==> src/rtl/motor_phase_monitor_pkg.sv <==
// Shared definitions for the stepper coil phase monitor: the four legal
// one-hot coil patterns, the 2-bit phase index type, the lock FSM states
// and small decode helpers used by the top level.
package motor_pkg;

    localparam logic [3:0] PAT_IDLE = 4'b0000;
    localparam logic [3:0] PAT_PH0  = 4'b0001;
    localparam logic [3:0] PAT_PH1  = 4'b0010;
    localparam logic [3:0] PAT_PH2  = 4'b0100;
    localparam logic [3:0] PAT_PH3  = 4'b1000;

    typedef logic [1:0] phase_t;

    typedef enum logic {
        ST_UNLOCKED = 1'b0,
        ST_LOCKED   = 1'b1
    } state_e;

    // True only for the four single-coil drive patterns.
    function automatic logic pat_is_phase(input logic [3:0] pat);
        logic ok;
        case (pat)
            PAT_PH0, PAT_PH1, PAT_PH2, PAT_PH3: ok = 1'b1;
            default:                            ok = 1'b0;
        endcase
        return ok;
    endfunction

    // Phase index of a legal pattern; callers qualify with pat_is_phase.
    function automatic phase_t pat_to_phase(input logic [3:0] pat);
        phase_t ph;
        case (pat)
            PAT_PH1: ph = 2'd1;
            PAT_PH2: ph = 2'd2;
            PAT_PH3: ph = 2'd3;
            default: ph = 2'd0;
        endcase
        return ph;
    endfunction

endpackage

==> src/rtl/motor_phase_monitor_phase_sync.sv <==
// Coil input conditioning: 2-flop synchronizer followed by a filter that
// accepts a pattern once two consecutive synchronized samples agree.
// new_o is a 1-cycle strobe whenever the accepted pattern changes.
module phase_sync (
    input  logic       clk_i,
    input  logic       rst_i,
    input  logic [3:0] coil_i,
    output logic [3:0] pattern_o,
    output logic       new_o
);

    logic [3:0] meta_q;
    logic [3:0] sync_q;
    logic [3:0] hist_q;
    logic [3:0] acc_q;

    // Synchronizer chain, one-sample history and the accepted pattern.
    always_ff @(posedge clk_i or posedge rst_i) begin
        if (rst_i) begin
            meta_q <= '0;
            sync_q <= '0;
            hist_q <= '0;
            acc_q  <= '0;
        end else begin
            meta_q <= coil_i;
            sync_q <= meta_q;
            hist_q <= sync_q;
            if (new_o) begin
                acc_q <= hist_q;
            end
        end
    end

    // The strobe is decoded from registers so the consumer can act on the
    // very next edge; acc_q catches up on that same edge, ending the strobe.
    assign new_o     = (sync_q == hist_q) && (hist_q != acc_q);
    assign pattern_o = hist_q;

endmodule

==> src/rtl/motor_phase_monitor.sv <==
// Stepper motor phase monitor: tracks the observed coil drive sequence,
// counts forward/reverse steps into a signed wrapping position, and flags
// illegal patterns or skipped phases.
// Optional feature macro: STALL_DETECT_EN adds a stall counter and the
// stalled output; without it both are absent.
module motor_phase_monitor #(
    parameter int POS_W        = 16,
    parameter int STALL_CYCLES = 50000
) (
    input  logic                    clkin,
    input  logic                    reset,
    input  logic [3:0]              coil_in,
    input  logic                    clr_pos,
    input  logic                    err_clr,
    output logic signed [POS_W-1:0] position,
    output logic                    dir,
    output logic                    step_pulse,
    output logic                    phase_err
`ifdef STALL_DETECT_EN
    ,
    output logic                    stalled
`endif
);

    import motor_pkg::*;

    localparam logic [POS_W-1:0] POS_ONE = POS_W'(1);

    logic [3:0]       pat;
    logic             pat_new;

    state_e           state_q;
    phase_t           ref_q;
    logic [POS_W-1:0] pos_q;
    logic             dir_q;
    logic             pulse_q;
    logic             err_q;

    logic             pat_ok;
    logic             is_idle;
    logic             locked;
    phase_t           ph;
    logic             bad;
    logic             relock;
    logic             step_fwd;
    logic             step_rev;
    logic             skip;

    phase_sync u_phase_sync (
        .clk_i     (clkin),
        .rst_i     (reset),
        .coil_i    (coil_in),
        .pattern_o (pat),
        .new_o     (pat_new)
    );

    // Classify each newly accepted pattern against the reference phase.
    always_comb begin
        pat_ok   = pat_is_phase(pat);
        ph       = pat_to_phase(pat);
        is_idle  = (pat == PAT_IDLE);
        locked   = (state_q == ST_LOCKED);
        bad      = pat_new && !is_idle && !pat_ok;
        relock   = pat_new && pat_ok && !locked;
        step_fwd = pat_new && pat_ok && locked && (ph == phase_t'(ref_q + 2'd1));
        step_rev = pat_new && pat_ok && locked && (ph == phase_t'(ref_q - 2'd1));
        skip     = pat_new && pat_ok && locked && (ph == phase_t'(ref_q + 2'd2));
    end

    // Lock FSM with its registered position, direction, pulse and error outputs.
    always_ff @(posedge clkin or posedge reset) begin
        if (reset) begin
            state_q <= ST_UNLOCKED;
            ref_q   <= '0;
            pos_q   <= '0;
            dir_q   <= 1'b0;
            pulse_q <= 1'b0;
            err_q   <= 1'b0;
        end else begin
            pulse_q <= step_fwd | step_rev;

            case (state_q)
                ST_UNLOCKED: if (relock) state_q <= ST_LOCKED;
                ST_LOCKED:   if (bad)    state_q <= ST_UNLOCKED;
                default:     state_q <= ST_UNLOCKED;
            endcase

            if (relock || step_fwd || step_rev || skip) begin
                ref_q <= ph;
            end

            if (step_fwd) begin
                dir_q <= 1'b0;
            end else if (step_rev) begin
                dir_q <= 1'b1;
            end

            // Clear has priority over a coincident step; pulse/dir still update.
            if (clr_pos) begin
                pos_q <= '0;
            end else if (step_fwd) begin
                pos_q <= pos_q + POS_ONE;
            end else if (step_rev) begin
                pos_q <= pos_q - POS_ONE;
            end

            // A new error beats a coincident clear request.
            if (bad || skip) begin
                err_q <= 1'b1;
            end else if (err_clr) begin
                err_q <= 1'b0;
            end
        end
    end

    assign position   = pos_q;
    assign dir        = dir_q;
    assign step_pulse = pulse_q;
    assign phase_err  = err_q;

`ifdef STALL_DETECT_EN
    localparam int unsigned CNT_W = (STALL_CYCLES > 1) ? $clog2(STALL_CYCLES) : 1;
    localparam logic [CNT_W-1:0] CNT_LAST = CNT_W'(STALL_CYCLES - 1);

    logic [CNT_W-1:0] cnt_q;
    logic             stalled_q;

    // Idle-time counter while locked; restarts on any step or unlock.
    always_ff @(posedge clkin or posedge reset) begin
        if (reset) begin
            cnt_q     <= '0;
            stalled_q <= 1'b0;
        end else if (!locked || bad || step_fwd || step_rev) begin
            cnt_q     <= '0;
            stalled_q <= 1'b0;
        end else if (cnt_q == CNT_LAST) begin
            stalled_q <= 1'b1;
        end else begin
            cnt_q <= cnt_q + 1'b1;
        end
    end

    assign stalled = stalled_q;
`endif

endmodule
==> config.mk <==
export PLATFORM = asap7
export DESIGN_NAME = motor_phase_monitor
export DESIGN_NICKNAME = d
export VERILOG_FILES = /design/src/rtl/motor_phase_monitor_pkg.sv /design/src/rtl/motor_phase_monitor_phase_sync.sv /design/src/rtl/motor_phase_monitor.sv
export SDC_FILE = /design/constraint.sdc
export NUM_CORES = 1
export LEC_CHECK = 0
export BUFFER_PORTS_ARGS = -buffer_cell BUFx2_ASAP7_75t_R
export CAP_MARGIN = 15
export CORE_UTILIZATION = 50
export CORNER = BC
export DETAILED_ROUTE_END_ITERATION = 16
export GPL_TIMING_DRIVEN = 0
export PLACE_DENSITY = 0.75
export SYNTH_ARGS = -nofsm -noshare
export SYNTH_HDL_FRONTEND = slang
export SYNTH_SLANG_ARGS = --single-unit
==> constraint.sdc <==
# times in ps, capacitances in fF
create_clock -name clkin -period 470 [get_ports clkin]
set_input_delay 94 -clock clkin [delete_from_list [all_inputs] [get_ports clkin]]
set_output_delay 94 -clock clkin [all_outputs]
set_load 1 [all_outputs]
==> out/results.ini <==
[global_routing]
grt_max_degree=39
grt_pass1_vias=2715
grt.total_usage_pct=7.737
grt_pass1_wl_um=1251
grt.overflow.total=0

[yosys]
netlist_instances=301
yosysTopAreaCellShare_pct=34.73
synth-seq-cells=38
syn_avg_cell_area_um2=0.1378
yosysSeqAreaShare_pct=34.73
ys_types=44
syn_area_um2=41.48
synth_area_leaders=DFFASRHQNx1, XNOR2x2, INVx1
synth_warnings=1
synth_top_area_cell=DFFASRHQNx1

[clock_network]
cts_tree=built
cts_resized=0
clock-sinks=38
root_buffer=BUFx2
clk_latency_ps=41
cts_setup_buffers=0
clk_path_buf_depth=2
cts-hold-fix-buffers=0
cts_buffers=5
clkTransAtPathRegs_ps=30
htree_num_levels=2

[cells_and_area]
finalNetCount=381
antennaDiodeCount=0
final_cell_mix=BUFx2, INVx1, DFFASRHQNx1, TIEHIx1, XNOR2x2
final_common_cell=BUFx2
syn_to_final_growth_pct=15.22
design_area_um2=47.79
layout-drive-gt1-share_pct=32.98

[detailed_routing]
firstDrtPassIters=4
via_per_inst=6.699
drt_iter0_drc=63
drc=0
vias=2941
antenna_left=0
post_drt_wl_per_cell_um=1.729
drt_wl_total_um=759

[sta]
worst_pin_slew_ps=114.7
rsz0062_at_grt=no
skew_ps=4.625
hold_violations=0
finalMaxSlewViolations=0
fin_tns_setup_ps=0
slew_headroom_pct=64.17
setup_viol=0
setup_ws_ps=65.98
min_period_ps=404.0
period_share_pct=85.96
max_clock_freq_mhz=2475

[hold_path]
hold_class=flip-flop to flip-flop
holdPathEnd=u_phase_sync.sync_q[2]
hp-start=u_phase_sync.meta_q[2]
whs_path_depth=1

[worst_setup_path]
crit_path_start_kind=flip-flop
cp_max_fo=10
reg2reg_depth=16
timing.rr.end=position[8]
crit_type=flip-flop to flip-flop
worst-r2r-setup-slack_ps=66
cp_data_required_time_ps=497
crit_path_start=u_phase_sync.pattern_o[0]
cp-end-kind=flip-flop
worst_ep_arrival_time_ps=431
regToRegStartpoint=u_phase_sync.pattern_o[0]

[place]
port_buffers=26
pre_cts_ws_ps=75.98
dpl-instance-area_um2=46.92
gp_congestion=0.5574
hpwlAfterDp_um=562.1

[die]
ios=27
die_y_um=11.11
die-area_um2=123.4
fp.dieW_um=11.11
fp-row-count=33
core-area_um2=80.83
start_util_pct=51.32

[power_and_ir_drop]
ir_drop_v=0.001805
power_density_nw_per_um2=6601
total_power_mw=0.3155
leakage_nw=28.21

[status]
status=finished, final reports clean

[flow_run]
max_cap_violations=0

-- stage by stage --
step                      hold slack, ps  std cells  util [%]
after floorplan                    30.83        338         -
after global placement             30.96        430     58.04
after detailed placement           31.40        430     58.04
after CTS                          29.95        438     58.80
after global routing               31.00        439     59.13
final                              30.86        439     59.13
-- area by class of cell --
cell class / count / area [µm²]
Buffer: 21 / 2.114
Clock buffer: 5 / 0.3645
Clock inverter: 3 / 0.2479
Fill cell: 439 / 33.04
Inverter: 41 / 1.866
Multi-Input combinational cell: 200 / 23.05
Sequential cell: 38 / 14.41
Tap cell: 66 / 1.925
Tie cell: 38 / 1.662
Timing Repair Buffer: 27 / 2.158
-- worst max-delay path, cell delays in order (launching register included) --
cell and delay, ps:
DFFASRHQNx1 55, BUFx6f 23, NAND2x1 22, NOR3x1 21
OR4x1 30, OR3x2 29, INVx2 8, BUFx6f 16
BUFx12f 16, FAx1 19, INVx1 20, AND2x2 21
AND4x1 22, AO221x1 23, XNOR2x2 29, OAI21x1 9
AND3x1 18
-- per-layer routing --
metal,up-vias,wire [µm],global-route usage (%)
M1,1139,-,-
M2,1613,295,18.77
M3,173,363,14.70
M4,16,85,2.727
M5,0,15,1.604
M6,0,0,0
M7,-,0,0
-- registers in the layout (all words and copies together), names as in the netlist --
register,flops
dir,1
locked,1
phase_err,1
position,16
ref_q,2
step_pulse,1
u_phase_sync.acc_q,4
u_phase_sync.meta_q,4
u_phase_sync.pattern_o,4
u_phase_sync.sync_q,4
-- report_power, final --
| part | internal, mW | switching (mW) | total [mW] |
|---|---|---|---|
| Combinational | 0.0683 | 0.0550 | 0.123 |
| Clock | 0.0189 | 0.0477 | 0.0666 |
| Sequential | 0.108 | 0.0180 | 0.126 |
-- cells in the mapped netlist (all sizes together) --
| library cell | n |
|---|---|
| OA31 | 1 |
| OR3 | 12 |
| OR2 | 5 |
| AND3 | 13 |
| AND2 | 11 |
| AO21 | 15 |
| AO32 | 2 |
| XNOR2 | 20 |
| AOI21 | 7 |
| AO221 | 3 |
| NOR2 | 8 |
| OR5 | 5 |
| MAJ | 1 |
| OA211 | 2 |
| AND4 | 13 |
| OAI21 | 8 |
| AND5 | 3 |
| OA22 | 2 |
| AOI22 | 2 |
| TIEHI | 1 |
| INV | 41 |
| FA | 1 |
| NAND2 | 18 |
| DFFASRHQN | 38 |
| OA33 | 4 |
| NAND3 | 5 |
| AO211 | 1 |
| XOR2 | 9 |
| OA21 | 9 |
| BUF | 21 |
| NOR3 | 5 |
| OR4 | 13 |
| AOI211 | 2 |
-- how the worst max path moves through the flow --
stage / endpoint / slack, ps / cells past startpoint
global placement: position[8] / 78 / 16
detailed placement: position[8] / 76 / 16
CTS: position[8] / 70 / 16
floorplan: position[6] / 100 / 16
global route: position[8] / 51 / 16
finish: position[8] / 66 / 16
-- kinds of logic after synthesis --
kind of cell / synth area share, %
flops: 34.73
buf+inv: 9.596
other cells: 0.1054
simple gates: 26.89
compound gates: 16.52
fa+ha+maj: 0.8084
xor+xnor: 11.35
Note: power is estimated with default switching activity, not from simulation.
